--- src/rtl/load_use_hazard_unit.sv ---
// -----------------------------------------------------------------------------
// load_use_hazard_unit
//
// Purpose:
//   Stall and bubble controller that works alongside the EX-stage forwarding
//   mux. It detects the one RAW hazard that forwarding cannot cover: a load in
//   EX whose destination is read by the instruction in ID. For that hazard it
//   holds PC and IF/ID and injects a single bubble into ID/EX. While an
//   instruction or data memory access is outstanding it freezes the whole
//   pipeline. It also runs a memory-wait watchdog and two saturating
//   performance counters.
//
// Parameters:
//   CNT_W     width of the perf counters
//   MAX_WAIT  consecutive memory-busy cycles before mem_timeout_o sets (>= 2)
//
// Ports:
//   clk, rst             clock (rising edge), asynchronous active-high reset
//   ID_*                 valid flag, source registers and source-use flags of
//                        the instruction in ID
//   EX_rd_i / EX_is_load_i / EX_load_regfile_i
//                        destination, load flag and regfile-write flag in EX
//   imem_read_i / imem_resp_i   fetch outstanding / fetch response
//   dmem_req_i / dmem_resp_i    data access outstanding / data response
//   clr_cnt_i            synchronous clear of counters and timeout flag
//   IF_ID_stall_o        hold PC and IF/ID (combinational)
//   ID_EX_bubble_o       load a NOP into ID/EX (combinational)
//   pipeline_stall_o     freeze all pipeline registers (combinational)
//   mem_timeout_o        sticky watchdog flag (registered)
//   load_use_cnt_o       bubbles inserted, saturating (registered)
//   mem_stall_cnt_o      memory-freeze cycles, saturating (registered)
// -----------------------------------------------------------------------------
module load_use_hazard_unit #(
  parameter int CNT_W    = 32,
  parameter int MAX_WAIT = 256
) (
  input  logic             clk,
  input  logic             rst,
  input  logic             ID_valid_i,
  input  logic [4:0]       ID_rs1_i,
  input  logic [4:0]       ID_rs2_i,
  input  logic             ID_uses_rs1_i,
  input  logic             ID_uses_rs2_i,
  input  logic [4:0]       EX_rd_i,
  input  logic             EX_is_load_i,
  input  logic             EX_load_regfile_i,
  input  logic             imem_read_i,
  input  logic             imem_resp_i,
  input  logic             dmem_req_i,
  input  logic             dmem_resp_i,
  input  logic             clr_cnt_i,
  output logic             IF_ID_stall_o,
  output logic             ID_EX_bubble_o,
  output logic             pipeline_stall_o,
  output logic             mem_timeout_o,
  output logic [CNT_W-1:0] load_use_cnt_o,
  output logic [CNT_W-1:0] mem_stall_cnt_o
);

  // Wait counter must be able to hold MAX_WAIT itself (saturation point).
  localparam int WAIT_W = $clog2(MAX_WAIT + 1);
  localparam logic [WAIT_W-1:0] WAIT_ZERO = {WAIT_W{1'b0}};
  localparam logic [WAIT_W-1:0] WAIT_ONE  = WAIT_W'(1);
  localparam logic [WAIT_W-1:0] WAIT_MAX  = WAIT_W'(MAX_WAIT);
  localparam logic [CNT_W-1:0]  CNT_ZERO  = {CNT_W{1'b0}};
  localparam logic [CNT_W-1:0]  CNT_ONE   = CNT_W'(1);
  localparam logic [CNT_W-1:0]  CNT_ALL1  = {CNT_W{1'b1}};

  typedef enum logic [0:0] {
    ST_RUN      = 1'b0,
    ST_MEM_WAIT = 1'b1
  } state_e;

  // Saturating increment: stops at all-ones instead of wrapping.
  function automatic logic [CNT_W-1:0] sat_inc(
    input logic [CNT_W-1:0] value,
    input logic             en
  );
    logic [CNT_W-1:0] res;
    if (en && (value != CNT_ALL1)) begin
      res = value + CNT_ONE;
    end else begin
      res = value;
    end
    return res;
  endfunction

  // A source field only matters when the instruction actually reads it.
  function automatic logic src_hit(
    input logic       uses,
    input logic [4:0] rs,
    input logic [4:0] rd
  );
    return uses & (rs == rd);
  endfunction

  state_e            state_q, state_d;
  logic [WAIT_W-1:0] wait_cnt_q, wait_cnt_d;
  logic              timeout_q, timeout_d;
  logic [CNT_W-1:0]  lu_cnt_q, lu_cnt_d;
  logic [CNT_W-1:0]  ms_cnt_q, ms_cnt_d;

  logic mem_busy_s;
  logic lu_s;
  logic bubble_s;
  logic timeout_hit_s;

  // Hazard and memory-busy detection; memory freeze overrides the bubble so
  // the load-use check is simply re-evaluated once memory completes.
  always_comb begin
    mem_busy_s = (imem_read_i & ~imem_resp_i) | (dmem_req_i & ~dmem_resp_i);
    lu_s       = ID_valid_i & EX_is_load_i & EX_load_regfile_i &
                 (EX_rd_i != 5'd0) &
                 (src_hit(ID_uses_rs1_i, ID_rs1_i, EX_rd_i) |
                  src_hit(ID_uses_rs2_i, ID_rs2_i, EX_rd_i));
    bubble_s   = lu_s & ~mem_busy_s;
  end

  assign pipeline_stall_o = mem_busy_s;
  assign IF_ID_stall_o    = bubble_s;
  assign ID_EX_bubble_o   = bubble_s;
  assign mem_timeout_o    = timeout_q;
  assign load_use_cnt_o   = lu_cnt_q;
  assign mem_stall_cnt_o  = ms_cnt_q;

  // Watchdog FSM next state: wait_cnt counts consecutive busy cycles and
  // flags the hit on the edge where it reaches MAX_WAIT.
  always_comb begin
    state_d       = state_q;
    wait_cnt_d    = wait_cnt_q;
    timeout_hit_s = 1'b0;
    case (state_q)
      ST_RUN: begin
        if (mem_busy_s) begin
          state_d    = ST_MEM_WAIT;
          wait_cnt_d = WAIT_ONE;
        end else begin
          state_d    = ST_RUN;
          wait_cnt_d = WAIT_ZERO;
        end
      end
      ST_MEM_WAIT: begin
        if (!mem_busy_s) begin
          state_d    = ST_RUN;
          wait_cnt_d = WAIT_ZERO;
        end else if (wait_cnt_q < WAIT_MAX) begin
          state_d       = ST_MEM_WAIT;
          wait_cnt_d    = wait_cnt_q + WAIT_ONE;
          timeout_hit_s = (wait_cnt_q == (WAIT_MAX - WAIT_ONE));
        end else begin
          // Saturated: hold the count, no fresh hit.
          state_d    = ST_MEM_WAIT;
          wait_cnt_d = wait_cnt_q;
        end
      end
      default: begin
        state_d    = ST_RUN;
        wait_cnt_d = WAIT_ZERO;
      end
    endcase
  end

  // Sticky timeout flag and perf counters; clear wins over set/increment.
  always_comb begin
    timeout_d = timeout_q;
    lu_cnt_d  = lu_cnt_q;
    ms_cnt_d  = ms_cnt_q;
    if (clr_cnt_i) begin
      timeout_d = 1'b0;
      lu_cnt_d  = CNT_ZERO;
      ms_cnt_d  = CNT_ZERO;
    end else begin
      timeout_d = timeout_q | timeout_hit_s;
      lu_cnt_d  = sat_inc(lu_cnt_q, bubble_s);
      ms_cnt_d  = sat_inc(ms_cnt_q, mem_busy_s);
    end
  end

  // State register for FSM, watchdog, flag and counters.
  always_ff @(posedge clk or posedge rst) begin
    if (rst) begin
      state_q    <= ST_RUN;
      wait_cnt_q <= WAIT_ZERO;
      timeout_q  <= 1'b0;
      lu_cnt_q   <= CNT_ZERO;
      ms_cnt_q   <= CNT_ZERO;
    end else begin
      state_q    <= state_d;
      wait_cnt_q <= wait_cnt_d;
      timeout_q  <= timeout_d;
      lu_cnt_q   <= lu_cnt_d;
      ms_cnt_q   <= ms_cnt_d;
    end
  end

endmodule

--- config.mk ---
export PLATFORM = ihp-sg13g2
export DESIGN_NAME = load_use_hazard_unit
export DESIGN_NICKNAME = d
export VERILOG_FILES = /design/src/rtl/load_use_hazard_unit.sv
export SDC_FILE = /design/constraint.sdc
export NUM_CORES = 1
export LEC_CHECK = 0
export BUFFER_PORTS_ARGS = -buffer_cell sg13g2_buf_2
export CAP_MARGIN = 20
export CORE_MARGIN = 20
export CORE_UTILIZATION = 40
export DETAILED_ROUTE_END_ITERATION = 12
export SETUP_SLACK_MARGIN = 0.05
export SYNTH_ARGS = -nofsm -noshare
export SYNTH_HDL_FRONTEND = slang
export SYNTH_SLANG_ARGS = --single-unit
--- constraint.sdc ---
create_clock -name clk -period 4.35 [get_ports clk]
set_input_delay 1.305 -clock clk [delete_from_list [all_inputs] [get_ports clk]]
set_output_delay 1.305 -clock clk [all_outputs]
set_load 0.01 [all_outputs]
--- ihp-sg13g2_excerpts/config.mk ---
# Excerpt of ihp-sg13g2/config.mk
# The design's config.mk overrides what is set with ?=.
export DONT_USE_CELLS += \
sg13g2_lgcp_1 \
sg13g2_sighold \
sg13g2_slgcp_1 \
sg13g2_dfrbp_2
export IO_PLACER_V ?= Metal2
export IO_PLACER_H ?= Metal3
export MIN_ROUTING_LAYER    ?= Metal2
export MAX_ROUTING_LAYER    ?= Metal5
--- ihp-sg13g2_excerpts/tech.lef ---
# Excerpt of ihp-sg13g2/lef/sg13g2_tech.lef
LAYER Metal1
  TYPE ROUTING ;
  DIRECTION HORIZONTAL ;
  PITCH 0.42 ;
  WIDTH 0.16 ;
END Metal1
LAYER Metal2
  TYPE ROUTING ;
  DIRECTION VERTICAL ;
  PITCH 0.48 ;
  WIDTH 0.20 ;
END Metal2
LAYER Metal3
  TYPE ROUTING ;
  DIRECTION HORIZONTAL ;
  PITCH 0.42 ;
  WIDTH 0.20 ;
END Metal3
LAYER Metal4
  TYPE ROUTING ;
  DIRECTION VERTICAL ;
  PITCH 0.48 ;
  WIDTH 0.20 ;
END Metal4
LAYER Metal5
  TYPE ROUTING ;
  DIRECTION HORIZONTAL ;
  PITCH 0.42 ;
  WIDTH 0.20 ;
END Metal5
# Excerpt of ihp-sg13g2/lef/sg13g2_stdcell.lef
SITE CoreSite
  CLASS CORE ;
  SIZE 0.48 BY 3.78 ;
END CoreSite
--- ihp-sg13g2_excerpts/setRC.tcl ---
# Excerpt of ihp-sg13g2/setRC.tcl
# kohm/um and pF/um, for estimates until the routed wires are extracted.
set_layer_rc -layer Metal2 -resistance 2.53519E-03 -capacitance 1.69121E-04
set_layer_rc -layer Metal3 -resistance 1.54329E-03 -capacitance 1.82832E-04
set_layer_rc -layer Metal4 -resistance 6.31424E-04 -capacitance 1.66454E-04
set_layer_rc -layer Metal5 -resistance 6.84051E-04 -capacitance 8.57431E-05
set_wire_rc -signal -resistance 2.07259E-03 -capacitance 1.73072E-04
set_wire_rc -clock -resistance 2.48603E-03 -capacitance 1.44812E-04
--- ihp-sg13g2_excerpts/cells.lib ---
/* Parts of the Liberty data used for synthesis and timing (excerpt, values as in the source).
   Cells: for some kinds of gate, the type with the most total area after synthesis of the first
   run. Some cells of the worst setup path after layout of the first run are included. Some of that
   path's arcs have their delay table, in full. Other cells, attributes and tables are omitted. */
/* ihp-sg13g2/lib/sg13g2_stdcell_typ_1p20V_25C.lib */
library (sg13g2_stdcell_typ_1p20V_25C) {
  delay_model : table_lookup;
  capacitive_load_unit (1,pf);
  leakage_power_unit : "1pW";
  time_unit : "1ns";
  voltage_unit : "1V";
  nom_temperature : 25;
  nom_voltage : 1.2;
  operating_conditions (sg13g2_stdcell_typ_1p20V_25C) {
    process : 1;
    temperature : 25;
    voltage : 1.2;
  }
  lu_table_template (TIMING_DELAY_7x7ds1) {
    variable_1 : input_net_transition;
    variable_2 : total_output_net_capacitance;
  }
  cell (sg13g2_and2_1) {
    area : 9.072;
    pin (X) {
      direction : "output";
      function : "(A*B)";
      timing () {
        related_pin : "B";
        timing_sense : positive_unate;
        timing_type : combinational;
        cell_rise (TIMING_DELAY_7x7ds1) {
          index_1 ("0.0186, 0.0966, 0.174, 0.3294, 0.6408, 1.263, 2.5074");
          index_2 ("0.001, 0.0234, 0.039, 0.0648, 0.108, 0.18, 0.3");
          values ( \
            "0.0708644, 0.139707, 0.183297, 0.254913, 0.374553, 0.573992, 0.906072", \
            "0.101782, 0.171414, 0.21506, 0.286705, 0.406499, 0.60576, 0.938076", \
            "0.12286, 0.19369, 0.237393, 0.309169, 0.428788, 0.628273, 0.960245", \
            "0.153264, 0.226618, 0.270243, 0.341977, 0.461873, 0.661303, 0.993491", \
            "0.194895, 0.275986, 0.319144, 0.390797, 0.510158, 0.709518, 1.04161", \
            "0.249501, 0.343695, 0.388548, 0.460117, 0.57928, 0.778562, 1.11102", \
            "0.321032, 0.436225, 0.485923, 0.559083, 0.679413, 0.879465, 1.2122" \
          );
        }
      }
    }
    pin (A) {
      direction : "input";
      capacitance : 0.00254256;
    }
    pin (B) {
      direction : "input";
      capacitance : 0.00253612;
    }
  }
  cell (sg13g2_buf_2) {
    area : 9.072;
    pin (X) {
      direction : "output";
      function : "A";
      timing () {
        related_pin : "A";
        timing_sense : positive_unate;
        timing_type : combinational;
        cell_rise (TIMING_DELAY_7x7ds1) {
          index_1 ("0.0186, 0.0966, 0.174, 0.3294, 0.6408, 1.263, 2.5074");
          index_2 ("0.001, 0.0468, 0.078, 0.1296, 0.216, 0.36, 0.6");
          values ( \
            "0.0560683, 0.126202, 0.169967, 0.241918, 0.362315, 0.562233, 0.895548", \
            "0.0935084, 0.164723, 0.20844, 0.280341, 0.400506, 0.601202, 0.934418", \
            "0.117733, 0.190429, 0.234213, 0.306203, 0.42641, 0.626761, 0.960431", \
            "0.152792, 0.229717, 0.272788, 0.344359, 0.46425, 0.664215, 0.997503", \
            "0.200937, 0.287749, 0.330368, 0.401223, 0.520785, 0.719891, 1.05289", \
            "0.26609, 0.368462, 0.411913, 0.48229, 0.601108, 0.800279, 1.13212", \
            "0.354724, 0.48041, 0.528316, 0.600564, 0.719995, 0.917843, 1.24889" \
          );
        }
      }
    }
    pin (A) {
      direction : "input";
      capacitance : 0.00261926;
    }
  }
  cell (sg13g2_dfrbpq_1) {
    area : 48.9888;
    cell_leakage_power : 510.516;
    pin (Q) {
      direction : "output";
      function : "IQ";
    }
    pin (CLK) {
      direction : "input";
      capacitance : 0.00276968;
    }
    pin (D) {
      direction : "input";
      capacitance : 0.00141962;
    }
    pin (RESET_B) {
      direction : "input";
      capacitance : 0.00508666;
    }
    ff (IQ,IQN) {
      clear : "RESET_B'";
      clocked_on : "CLK";
      next_state : "D";
    }
  }
  cell (sg13g2_nor2_1) {
    area : 7.2576;
    cell_leakage_power : 82.9235;
    pin (Y) {
      direction : "output";
      function : "!(A+B)";
    }
    pin (A) {
      direction : "input";
      capacitance : 0.00304068;
    }
    pin (B) {
      direction : "input";
      capacitance : 0.00291906;
    }
  }
  cell (sg13g2_or2_1) {
    area : 9.072;
    pin (X) {
      direction : "output";
      function : "(A+B)";
      timing () {
        related_pin : "A";
        timing_sense : positive_unate;
        timing_type : combinational;
        cell_fall (TIMING_DELAY_7x7ds1) {
          index_1 ("0.0186, 0.0966, 0.174, 0.3294, 0.6408, 1.263, 2.5074");
          index_2 ("0.001, 0.0234, 0.039, 0.0648, 0.108, 0.18, 0.3");
          values ( \
            "0.0927283, 0.157376, 0.193404, 0.251186, 0.347438, 0.507274, 0.773598", \
            "0.122088, 0.187558, 0.223618, 0.281505, 0.377676, 0.537585, 0.803749", \
            "0.142595, 0.209748, 0.246085, 0.304107, 0.400403, 0.56034, 0.826462", \
            "0.172335, 0.242905, 0.279786, 0.338107, 0.434607, 0.594686, 0.861024", \
            "0.213307, 0.291009, 0.328787, 0.387454, 0.484162, 0.64445, 0.910705", \
            "0.26711, 0.357022, 0.396859, 0.456482, 0.553222, 0.713341, 0.979829", \
            "0.336375, 0.446058, 0.490839, 0.553883, 0.653295, 0.813734, 1.08136" \
          );
        }
      }
    }
    pin (A) {
      direction : "input";
      capacitance : 0.00246875;
    }
    pin (B) {
      direction : "input";
      capacitance : 0.00229712;
    }
  }
  cell (sg13g2_xnor2_1) {
    area : 14.5152;
    cell_leakage_power : 194.767;
    pin (Y) {
      direction : "output";
      function : "!(A^B)";
    }
    pin (A) {
      direction : "input";
      capacitance : 0.00562179;
    }
    pin (B) {
      direction : "input";
      capacitance : 0.00508831;
    }
  }
}
==> Word-level counts from Yosys, hierarchy flattened <==
Cells that the tools add are included.
{ "word_totals": {"register_bits": 75, "in_bits": 27, "out_inout_bits": 68} }
{ "classes": {"addsub": 3, "order_cmp": 1, "eq_ne": 6, "muxes": 13, "bitwise": 16, "reduce_logical": 5} }
{ "ops": {"columns": ["cell", "count"], "rows": [
  ["$mux W32", 4],
  ["$add A32 B1 Y32 const B", 2],
  ["$ne A32 B32 Y1 const B", 2],
  ["$mux W9", 2],
  ["$pmux W9 S2", 1],
  ["$eq A5 B5 Y1", 2],
  ["$add A9 B1 Y9 const B", 1],
  ["$and A1 B1 Y1", 9],
  ["$eq A9 B8 Y1 const B", 1],
  ["$lt A9 B9 Y1 const B", 1],
  ["$mux W1", 6],
  ["$reduce_bool A5 Y1", 1],
  ["$not A1 Y1", 4],
  ["$reduce_bool A2 Y1", 2],
  ["$ne A3 B2 Y1 const B", 1],
  ["$or A1 B1 Y1", 3],
  ["$logic_and A1 B1 Y1", 2]
]} }

==> Longest topological paths before layout <==
Gate-level depths: netlist of the first run.
{ "logic_depth": {"word_depth": 8, "mapped_depth": 10, "depth_no_buf": 7} }

==> Worst setup path after synthesis of the first run <==
No wires, ideal clock.
{ "synth_path": {"kind": "in2out", "startpoint": "input port EX_rd_i[2]", "endpoint": "output port IF_ID_stall_o", "arrival_time_ns": 2.204, "required_ns": 3.045, "path_slack_ns": 0.841, "cell_stages": 8, "n_path_buf": 3, "path_cell_list": "xor2_1 nor4_1 a22oi_1 buf_1 or2_1 buf_1 inv_1 buf_1"} }
{ "synth_via": {"elab_chain_len": 5, "elab_cells_between_ends": 9, "cone_classes": "eq/ne: 2; bitwise: 6; reduce/logical: 1"} }
{ "synth_lines": {"columns": ["item", "line", "source"], "rows": [
  ["start: declaration", "44", "input logic [4:0] EX_rd_i,"],
  ["$eq A5 B5 Y1", "94", "return uses & (rs == rd);"],
  ["$and A1 B1 Y1", "94", null],
  ["$or A1 B1 Y1", "114", "(src_hit(ID_uses_rs1_i, ID_rs1_i, EX_rd_i) |"],
  ["$and A1 B1 Y1 (*)", "113", "(EX_rd_i != 5'd0) &"],
  ["$and A1 B1 Y1 (*)", "116", "bubble_s = lu_s & ~mem_busy_s;"],
  ["end: declaration", "52", "output logic IF_ID_stall_o,"]
]} }
Every way passes the cells marked *; elsewhere a longest branch is shown, timed or not.

==> Worst setup path after layout of the first run <==
{ "layout_path": {"startpoint": "input port imem_resp_i", "endpoint": "output port IF_ID_stall_o"} }
{ "layout_via": {"elab_chain_len": 5} }
{ "layout_lines": {"columns": ["item", "line", "source"], "rows": [
  ["start: declaration", "48", "input logic imem_resp_i,"],
  ["$not A1 Y1", "111", "mem_busy_s = (imem_read_i & ~imem_resp_i) | (dmem_req_i & ~dmem_resp_i);"],
  ["$and A1 B1 Y1", "111", null],
  ["$or A1 B1 Y1", "111", null],
  ["$not A1 Y1", "116", null],
  ["$and A1 B1 Y1", "116", null]
]} }
Every way passes these cells.

==> Cells and area after synthesis of the first run, for the excerpt's cell types <==
{ "synth_cells_by_type": {"columns": ["cell", "count", "area_um2"], "rows": [
  ["dfrbpq_1", 75, 3674.2],
  ["nor2_1", 59, 428.2],
  ["xnor2_1", 25, 362.9],
  ["and2_1", 10, 90.7],
  ["or2_1", 4, 36.3],
  ["buf_2", 2, 18.1],
  ["other types (25)", 284, 2912.1],
  ["all cells", 459, 7522.5]
]} }

==> Worst setup path after layout of the first run, arc by arc <==
Extracted parasitics: loads include the wires, and delays are computed at the effective capacitance, not at the whole load.
{ "layout_launch": {"kind": "in2out", "port_arrival_ns": 1.3050} }
{ "layout_arcs": {"columns": ["cell", "arc", "edges", "input_wire_delay_ns", "in_slew_ns", "load_pF", "arc_delay_ns"], "rows": [
  ["buf_2", "A->X", "rise->rise", 0.0001, 0.0002, 0.0037, 0.0513],
  ["nand2b_1", "A_N->Y", "rise->rise", 0.0000, 0.0190, 0.0036, 0.0598],
  ["and2_1", "B->X", "rise->rise", 0.0000, 0.0284, 0.0202, 0.1338],
  ["nand4_1", "B->Y", "rise->fall", 0.0002, 0.0920, 0.0256, 0.2966],
  ["or2_1", "A->X", "fall->fall", 0.0003, 0.3027, 0.0308, 0.2542],
  ["inv_1", "A->Y", "fall->rise", 0.0006, 0.1102, 0.0250, 0.1378],
  ["buf_2", "A->X", "rise->rise", 0.0004, 0.1165, 0.0139, 0.1198]
]} }
{ "layout_path_end": {"arrival_time_ns": 2.3603, "required_ns": 3.0450, "path_slack_ns": 0.6847} }

==> key figures, run 1 <==
Timing
  • Post-route setup slack: 685 ps
  • Final Cycle Share: 84.3%
  • Minimum clock period: 3670 ps
  • Setup Skew: 4.51 ps
  • Final Setup Violations: 0
  • Max-fanout violation count: 1
  • Slew HR: 83.3%
  • Worst-Margin Slew: 419 ps
  • Setup tns final: 0 ps
  • Count of final hold-check violations: 0
  • F_max: 273 MHz
  • RSZ-0062 raised after global routing: no
  • Max-slew violation count: 0

Floorplan
  • Total die area: 31400 um2
  • Starting Density: 41.6%
  • Standard-cell rows: 35
  • # IOs: 95
  • Number of well taps: 0
  • Die H: 177 um
  • Chip width: 177 um
  • Core area: 18100 um2

Clock tree
  • H-tree Lvls: 4
  • Post-CTS setup buffer count: 0
  • Worst skew pair latency: 330 ps
  • Post-CTS Resized: 0
  • Bufs on Longest Clock Path: 2
  • # clock sinks: 75
  • TritonCTS clock tree: done
  • Hold bufs inserted after CTS: 0
  • Clock transition at path regs: 30 ps
  • TritonCTS Buffers: 17
  • Clk Tree Root Cell: buf_4

Setup path
  • Setup crit start kind: input pin
  • Top cell by count, worst path: buf_2
  • Critical Path End Type: output pin
  • Max stage delay cell, worst path: nand4_1
  • Critical path's top delay family: simple AND/OR/NAND/NOR gates
  • Critical Path RT: 3040 ps
  • Crit-path cells: buf_2 -> nand2b_1 -> and2_1 -> nand4_1 -> or2_1 -> inv_1 -> buf_2
  • Crit Path Max Fanout: 7
  • CP peak stage delay: 300 ps
  • Critical Path AT: 2360 ps
  • Crit Path Category: in2out
  • Worst path bufs/invs: 3

Global route
  • Largest net degree at the start of global routing: 17
  • Number of global-route vias before repair: 3581
  • Initial antenna violation count: 0
  • First-pass GRT wire length: 23.8 mm
  • Remaining global-route overflow: 0
  • Gr usage total: 6.66%

Detailed routing
  • Antenna Violating Nets Remaining: 0
  • DR WL/cell: 26.1 um
  • Detailed-route via count: 3559
  • Initial DRC Count: 135
  • DR DRC count: 0
  • DRT Pass-1 Iters: 4
  • Final WL: 15.1 mm
  • Vias per cell: 6.17

Status
  • Status: complete, but fails checks
  • Failing checks: fanout limit

Synth
  • Cell Area, Synth: 7520 um2
  • Synth top area cells: dfrbpq_1 49%, nor2_1 5.7%, xnor2_1 4.8%
  • Top-area cell type share of the netlist area: 48.8%
  • Post-synth net total: 486
  • Ys flop type: dfrbpq_1
  • Register bit count reported by yosys: 75
  • Synth Instances: 459
  • Top cell type by total area after synthesis: dfrbpq_1
  • Synth Area per Inst: 16.4 um2
  • Cell with the most instances after synthesis: dfrbpq_1
  • Sequential-to-total area share from yosys stat: 48.8%
  • Synth top cells by count: 75 x dfrbpq_1, 59 x nor2_1, 26 x inv_1, 25 x buf_1, 25 x xnor2_1
  • Post-synth cell types: 31
  • Ys Warns: 1

Placement
  • IO Port Bufs: 94
  • Placer Congestion: 0.517
  • Detailed Place HPWL: 12.0 mm
  • Placed cells: 555
  • Pre-CTS setup slack: 702 ps

Layout
  • Post-Layout Cell Count: 577
  • Synthesis-to-finish area growth: 16.5%
  • Share of layout cells above drive strength 1: 20.5%
  • # fillers: 1065
  • Reg area: 3670 um2
  • Area of the multi-input gates: 3450 um2
  • N_diodes: 0
  • Final nets: 601

Power and ir drop
  • Leakage: 623 nW
  • PD cells: 165 nW/um2
  • Worst vdd ir: 3360 uV

Hold path
  • Hold crit path type: reg2reg

Flow run
  • Max Cap Violations: 0
==> cells in the final DEF (no fill, tap or decap), drive strengths merged <==
cell type	synthesis	final
nand2b	3	3
a21oi	26	26
and3	6	6
dfrbpq	75	75
and4	7	7
and2	10	10
inv	26	31
xnor2	25	25
xor2	23	23
nor4	19	19
nand2	23	23
a221oi	2	2
o21ai	19	19
buf	30	143
nand3b	5	5
nor2b	7	7
or3	10	10
or2	4	4
a22oi	1	1
nor3	19	19
nand3	23	23
nor2	59	59
nand4	23	23
mux2	6	6
or4	8	8
==> final timing paths <==
kind	from	end	slack, ps	depth (start not counted)
max reg2reg	load_use_cnt_o[7]$_DFFE_PP0P_	load_use_cnt_o[29]$_DFFE_PP0P_	2630	6
max	imem_resp_i	IF_ID_stall_o	680	7
max in group asynchronous	rst	load_use_cnt_o[18]$_DFFE_PP0P_	2180	6
min	state_q$_DFF_PP0_	wait_cnt_q[0]$_DFFE_PP0P_	280	1
min in group asynchronous	rst	wait_cnt_q[0]$_DFFE_PP0P_	1320	2
min reg2reg	state_q$_DFF_PP0_	wait_cnt_q[0]$_DFFE_PP0P_	280	1
==> sequential cells by signal, indices dropped and copies added, names as in the netlist <==
signal	cells
load_use_cnt_o	32
mem_stall_cnt_o	32
mem_timeout_o	1
state_q	1
wait_cnt_q	9
==> metal layers <==
metal   wire [um]  GRT usage [%]
Metal2       8680           17.8
Metal4        132              0
Metal5          0              0
Metal3       6270           9.84
==> kinds of logic (layout without fill, tap and decap cells) <==
group	Yosys count	in the layout	share of synthesized area, %
AND/OR/NAND/NOR	226	226	28.9
flip-flops	75	75	48.8
buffers and inverters	56	174	5.35
AO/OA/AOI/OAI	48	48	6.17
XOR/XNOR	48	48	9.26
multiplexers	6	6	1.45
==> metrics by stage <==
step | utilization, % | hold slack, ps | area, um2 | total power, W
floorplan | - | 248 | 7520 | 0.000977
global placement | 46.1 | 282 | 8350 | 0.000996
detailed placement | 46.1 | 280 | 8350 | 0.000998
CTS | 48.4 | 289 | 8770 | 0.00146
global route | 48.4 | 302 | 8770 | 0.00149
finish | 48.4 | 285 | 8770 | 0.00145
==> layout make-up <==
class,count,share of cell area (%)
Timing Repair Buffer,126,12.4
Clock buffer,17,4.47
Inverter,26,1.61
Clock inverter,5,0.310
Sequential cell,75,41.9
Multi-Input combinational cell,328,39.3
==> power by group <==
group,internal (W),switching [W],total [W]
clock network,0.000280,0.000179,0.000460
registers,0.000937,0.00000254,0.000939
logic,0.0000192,0.0000289,0.0000482
Note: power is estimated with default switching activity, not from simulation.
==> run 2, diff against run 1 <==
==> constraint.sdc (replaced) <==
create_clock -name clk -period 3.76 [get_ports clk]
set_input_delay 1.128 -clock clk [delete_from_list [all_inputs] [get_ports clk]]
set_output_delay 1.128 -clock clk [all_outputs]
set_load 0.01 [all_outputs]
==> run 2 against run 1 <==
- the run still ends with fanout limit unresolved
- combinational power is 15% higher
- die area stayed put
- critical path depth stayed put
- worst setup slack worse by 210 ps
- sequential cell count stayed put
- final area is 0.17% lower
- first-iteration DRC count is 27% higher
- wire length is 0.52% lower
- register-to-register slack worse by 580 ps
- worst hold slack better by 9.1 ps
- clock power is 15% higher
- highest routed layer unchanged
==> key figures, run 2 (synthesis gave the netlist of run 1 again) <==
Detailed routing
  • DRT Pass-1 Iters: 4
  • DR WL/cell: 26.1 um
  • Vias per cell: 6.07
  • Routed wl Metal4: 239 um
  • Final WL: 15.0 mm
  • Detailed-route via count: 3492
  • Metal2 wire length: 8.64 mm
  • Antenna Violating Nets Remaining: 0
  • Metal3 WL post-DR: 6.12 mm
  • Initial DRC Count: 172
  • DR DRC count: 0

Placement
  • Pre-CTS setup slack: 474 ps
  • Detailed Place HPWL: 12.1 mm
  • Placer Congestion: 0.516
  • IO Port Bufs: 94
  • Placed cells: 553

Timing
  • Slew HR: 83.1%
  • F_max: 305 MHz
  • Setup tns final: 0 ps
  • Max-fanout violation count: 1
  • Final Setup Violations: 0
  • RSZ-0062 raised after global routing: no
  • Worst-Margin Slew: 423 ps
  • Final Cycle Share: 87.3%
  • Max-slew violation count: 0
  • Post-route setup slack: 476 ps
  • Hold_ws: 294 ps
  • Minimum clock period: 3280 ps
  • Count of final hold-check violations: 0
  • Setup Skew: 4.23 ps

Floorplan
  • Standard-cell rows: 35
  • Total die area: 31400 um2
  • Die H: 177 um
  • Number of well taps: 0
  • # IOs: 95
  • Chip width: 177 um
  • Starting Density: 41.6%
  • Core area: 18100 um2

Setup path
  • Critical Path RT: 2630 ps
  • Critical Path End Type: output pin
  • Crit Path Category: in2out
  • Worst path bufs/invs: 3
  • Setup crit start kind: input pin
  • Critical path's top delay family: simple AND/OR/NAND/NOR gates
  • Top cell by count, worst path: buf_2
  • CP peak stage delay: 280 ps
  • Reg2Reg Setup Slack: 2050 ps
  • Crit-path cells: buf_2 -> nand2b_1 -> and2_1 -> nand4_1 -> or2_1 -> inv_1 -> buf_2
  • Crit Path Max Fanout: 7
  • Critical Path AT: 2160 ps
  • Max stage delay cell, worst path: nand4_1

Clock tree
  • Post-CTS setup buffer count: 0
  • TritonCTS clock tree: done
  • # clock sinks: 75
  • Hold bufs inserted after CTS: 0
  • Worst skew pair latency: 330 ps
  • Clock transition at path regs: 30 ps
  • Bufs on Longest Clock Path: 2
  • TritonCTS Buffers: 17
  • Clk Tree Root Cell: buf_4
  • H-tree Lvls: 4
  • Post-CTS Resized: 0

Power and ir drop
  • Tot Pwr: 0.00167 W
  • Worst vdd ir: 2140 uV
  • PD cells: 191 nW/um2
  • Leakage: 626 nW

Global route
  • Number of global-route vias before repair: 3512
  • First-pass GRT wire length: 23.8 mm
  • Remaining global-route overflow: 0
  • Initial antenna violation count: 0
  • Gr usage total: 6.63%
  • Largest net degree at the start of global routing: 17

Layout
  • N_diodes: 0
  • # fillers: 1066
  • Post-Layout Cell Count: 575
  • Final nets: 599
  • Commonest cells after routing, fill and taps aside: 94 x buf_2, 75 x dfrbpq_1, 59 x nor2_1, 31 x inv_1, 30 x buf_1
  • Synthesis-to-finish area growth: 16.3%
  • Share of layout cells above drive strength 1: 20.5%
  • Commonest non-fill, non-tap cell in the layout: buf_2

Hold path
  • Hold crit path type: reg2reg

Status
  • Failing checks: fanout limit
  • Status: complete, but fails checks

Flow run
  • Max Cap Violations: 0
==> run 2: cell types whose count changed in the layout (fill, tap and decap cells not counted), sizes merged <==
cell / change
buf: -2
==> run 2: final timing paths <==
check	start	to	cells past startpoint
setup / recovery	imem_resp_i	ID_EX_bubble_o	7
hold reg to reg	state_q$_DFF_PP0_	wait_cnt_q[0]$_DFFE_PP0P_	1
min in group asynchronous	rst	mem_stall_cnt_o[9]$_DFFE_PP0P_	2
hold / removal	state_q$_DFF_PP0_	wait_cnt_q[0]$_DFFE_PP0P_	1
setup reg to reg	load_use_cnt_o[7]$_DFFE_PP0P_	load_use_cnt_o[29]$_DFFE_PP0P_	6
max in group asynchronous	rst	mem_stall_cnt_o[16]$_DFFE_PP0P_	5
==> run 2: power by group <==
part           switching [W]  internal [W]   total, W
Sequential        0.00000286       0.00108    0.00109
Combinational      0.0000335     0.0000220  0.0000555
Clock               0.000205      0.000324   0.000530
==> run 2: metal layers <==
| metal | vias up | global-route usage [%] | share of wire (%) |
|---|---|---|---|
| Metal5 | - | 0 | 0 |
| Metal4 | 0 | 0 | 1.6 |
| Metal3 | 60 | 9.79 | 41 |
| Metal2 | 1551 | 17.7 | 58 |
| Metal1 | 1881 | - | - |
==> run 2: area by class of cell <==
type | instances | area (um2) | share of cell area, %
clock buffers | 17 | 392 | 4.48
clock inverters | 5 | 27.2 | 0.311
inverters | 26 | 142 | 1.62
multi-input cells | 328 | 3450 | 39.4
flip-flops and latches | 75 | 3670 | 42.0
repair buffers | 124 | 1070 | 12.2
==> run 2: through the flow <==
stage               cell area (um2)  util, %
finish                         8750     48.4
global route                   8750     48.4
CTS                            8750     48.4
detailed placement             8330     46.0
global placement               8330     46.0
floorplan                      7520        -
==> run 3, diff against run 2 <==
--- a/config.mk
+++ b/config.mk
@@ -10,6 +10,7 @@
 export CORE_MARGIN = 20
 export CORE_UTILIZATION = 40
 export DETAILED_ROUTE_END_ITERATION = 12
+export PLACE_DENSITY = 0.68
 export SETUP_SLACK_MARGIN = 0.05
 export SYNTH_ARGS = -nofsm -noshare
 export SYNTH_HDL_FRONTEND = slang
==> run 3 against run 2 <==
- the flow still finishes with violations (fanout limit)
- worst hold slack better by 8.1 ps
- count of clock-buffer cells in the layout did not move
- worst setup slack lost 13 ps
- register-to-register slack got worse by 90 ps
- via count increased by 2.1%
- sequential cell count stayed put
- die area did not move
- clock skew barely moved
- total power is 0.29% higher
- largest cell class unchanged
==> key figures, run 3 (synthesis gave the netlist of run 1 again) <==
Status
  • Status: complete, but fails checks
  • Failing checks: fanout limit

Detailed routing
  • Metal3 WL post-DR: 6.29 mm
  • DR DRC count: 0
  • Highest Signal Layer: Metal4
  • DR WL/cell: 26.4 um
  • Final WL: 15.2 mm
  • Antenna Violating Nets Remaining: 0
  • Initial DRC Count: 179
  • Metal2 wire length: 8.82 mm
  • Routed wl Metal4: 101 um
  • DRT Pass-1 Iters: 4
  • Vias per cell: 6.20
  • Detailed-route via count: 3566

Setup path
  • Launch point of the worst reg-to-reg path: load_use_cnt_o[7]$_DFFE_PP0P_
  • Worst path bufs/invs: 3
  • Crit Path Max Fanout: 7
  • Critical Path End Type: output pin
  • Critical path's top delay family: simple AND/OR/NAND/NOR gates
  • Critical Path RT: 2630 ps
  • Top cell by count, worst path: buf_2
  • R2R cell count: 7
  • Reg2Reg Setup Slack: 1960 ps
  • Setup crit start kind: input pin
  • Critical Path AT: 2170 ps
  • Max stage delay cell, worst path: or2_1
  • Crit-path cells: buf_2 -> xor2_1 -> nor4_1 -> a22oi_1 -> or2_1 -> inv_1 -> buf_2
  • CP peak stage delay: 220 ps
  • Reg2reg end: load_use_cnt_o[23]$_DFFE_PP0P_
  • Crit Path Category: in2out

Timing
  • Slew HR: 83.0%
  • F_max: 303 MHz
  • Setup Skew: 4.17 ps
  • Final Setup Violations: 0
  • Setup tns final: 0 ps
  • RSZ-0062 raised after global routing: no
  • Final Cycle Share: 87.7%
  • Hold_ws: 302 ps
  • Minimum clock period: 3300 ps
  • Max-slew violation count: 0
  • Max-fanout violation count: 1
  • Worst-Margin Slew: 425 ps
  • Count of final hold-check violations: 0

Clock tree
  • Clk Tree Root Cell: buf_4
  • Clock transition at path regs: 30 ps
  • TritonCTS clock tree: done
  • H-tree Lvls: 4
  • Worst skew pair latency: 330 ps
  • # clock sinks: 75
  • Hold bufs inserted after CTS: 0
  • Post-CTS setup buffer count: 0
  • TritonCTS Buffers: 17
  • Post-CTS Resized: 0
  • Bufs on Longest Clock Path: 2

Floorplan
  • Chip width: 177 um
  • Starting Density: 41.6%
  • Total die area: 31400 um2
  • Number of well taps: 0
  • # IOs: 95
  • Standard-cell rows: 35
  • Die H: 177 um
  • Core area: 18100 um2

Global route
  • First-pass GRT wire length: 24.0 mm
  • Largest net degree at the start of global routing: 17
  • Number of global-route vias before repair: 3661
  • Gr usage total: 6.71%
  • Initial antenna violation count: 0
  • Remaining global-route overflow: 0

Flow run
  • Max Cap Violations: 0

Layout
  • Final nets: 599
  • Synthesis-to-finish area growth: 16.3%
  • Commonest cells after routing, fill and taps aside: 94 x buf_2, 75 x dfrbpq_1, 59 x nor2_1, 31 x inv_1, 30 x buf_1
  • Share of layout cells above drive strength 1: 20.5%
  • N_diodes: 0
  • Commonest non-fill, non-tap cell in the layout: buf_2
  • Fin util: 48.4%

Power and ir drop
  • Leakage: 620 nW
  • PD cells: 192 nW/um2
  • Worst vdd ir: 1880 uV
  • Tot Pwr: 0.00168 W

Placement
  • Detailed Place HPWL: 11.9 mm
  • IO Port Bufs: 94
  • Placer Congestion: 0.523

Hold path
  • Worst Hold End: wait_cnt_q[0]$_DFFE_PP0P_
  • Hold wc startpoint: state_q$_DFF_PP0_
  • Hold Path Cell Cnt: 1
  • Hold crit path type: reg2reg
-- run 3: cell counts in the layout (fill, tap and decap cells not counted) --
No cell type changed its count.
-- run 3: worst max path at each step --
stage | to | cells past startpoint | from | slack (ps)
CTS | ID_EX_bubble_o | 7 | imem_resp_i | 480
finish | ID_EX_bubble_o | 7 | EX_rd_i[2] | 460
global placement | ID_EX_bubble_o | 7 | EX_rd_i[2] | 530
detailed placement | ID_EX_bubble_o | 7 | EX_rd_i[2] | 490
floorplan | IF_ID_stall_o | 8 | EX_rd_i[2] | 600
global route | IF_ID_stall_o | 7 | EX_rd_i[2] | 320
-- run 3: worst register-to-register path, delay by kind of cell (launching register included) --
kind | cells | stage delay [ps]
and+or+nand+nor | 5 | 1150
DFF | 1 | 250
buffers and inverters | 1 | 180
AOI/OAI and AO/OA | 1 | 100
-- run 3: final cells by class --
cell class | instances | area (um2)
fillers | 1076 | 9350
flip-flops and latches | 75 | 3670
multi-input cells | 328 | 3450
repair buffers | 124 | 1070
clock buffers | 17 | 392
inverters | 26 | 142
clock inverters | 5 | 27.2
-- run 3: power breakdown --
| group | switching [W] | internal, W |
|---|---|---|
| sequential | 0.00000309 | 0.00108 |
| combinational | 0.0000342 | 0.0000220 |
| clock | 0.000209 | 0.000324 |
| total | 0.000246 | 0.00143 |
-- run 3: metrics by stage --
stage / cells / instance area, um2 / setup slack [ps]
global placement: 553 / 8330 / 530
global route: 575 / 8750 / 318
floorplan: 459 / 7520 / 605
detailed placement: 553 / 8330 / 488
finish: 575 / 8750 / 463
CTS: 575 / 8750 / 482
-- run 3: metal layers --
layer   global-route usage [%]  vias to the layer above
Metal1                       -                     1884
Metal2                    17.9                     1645
Metal3                    9.95                       37
Metal4                       0                        0
Metal5                       0                        -
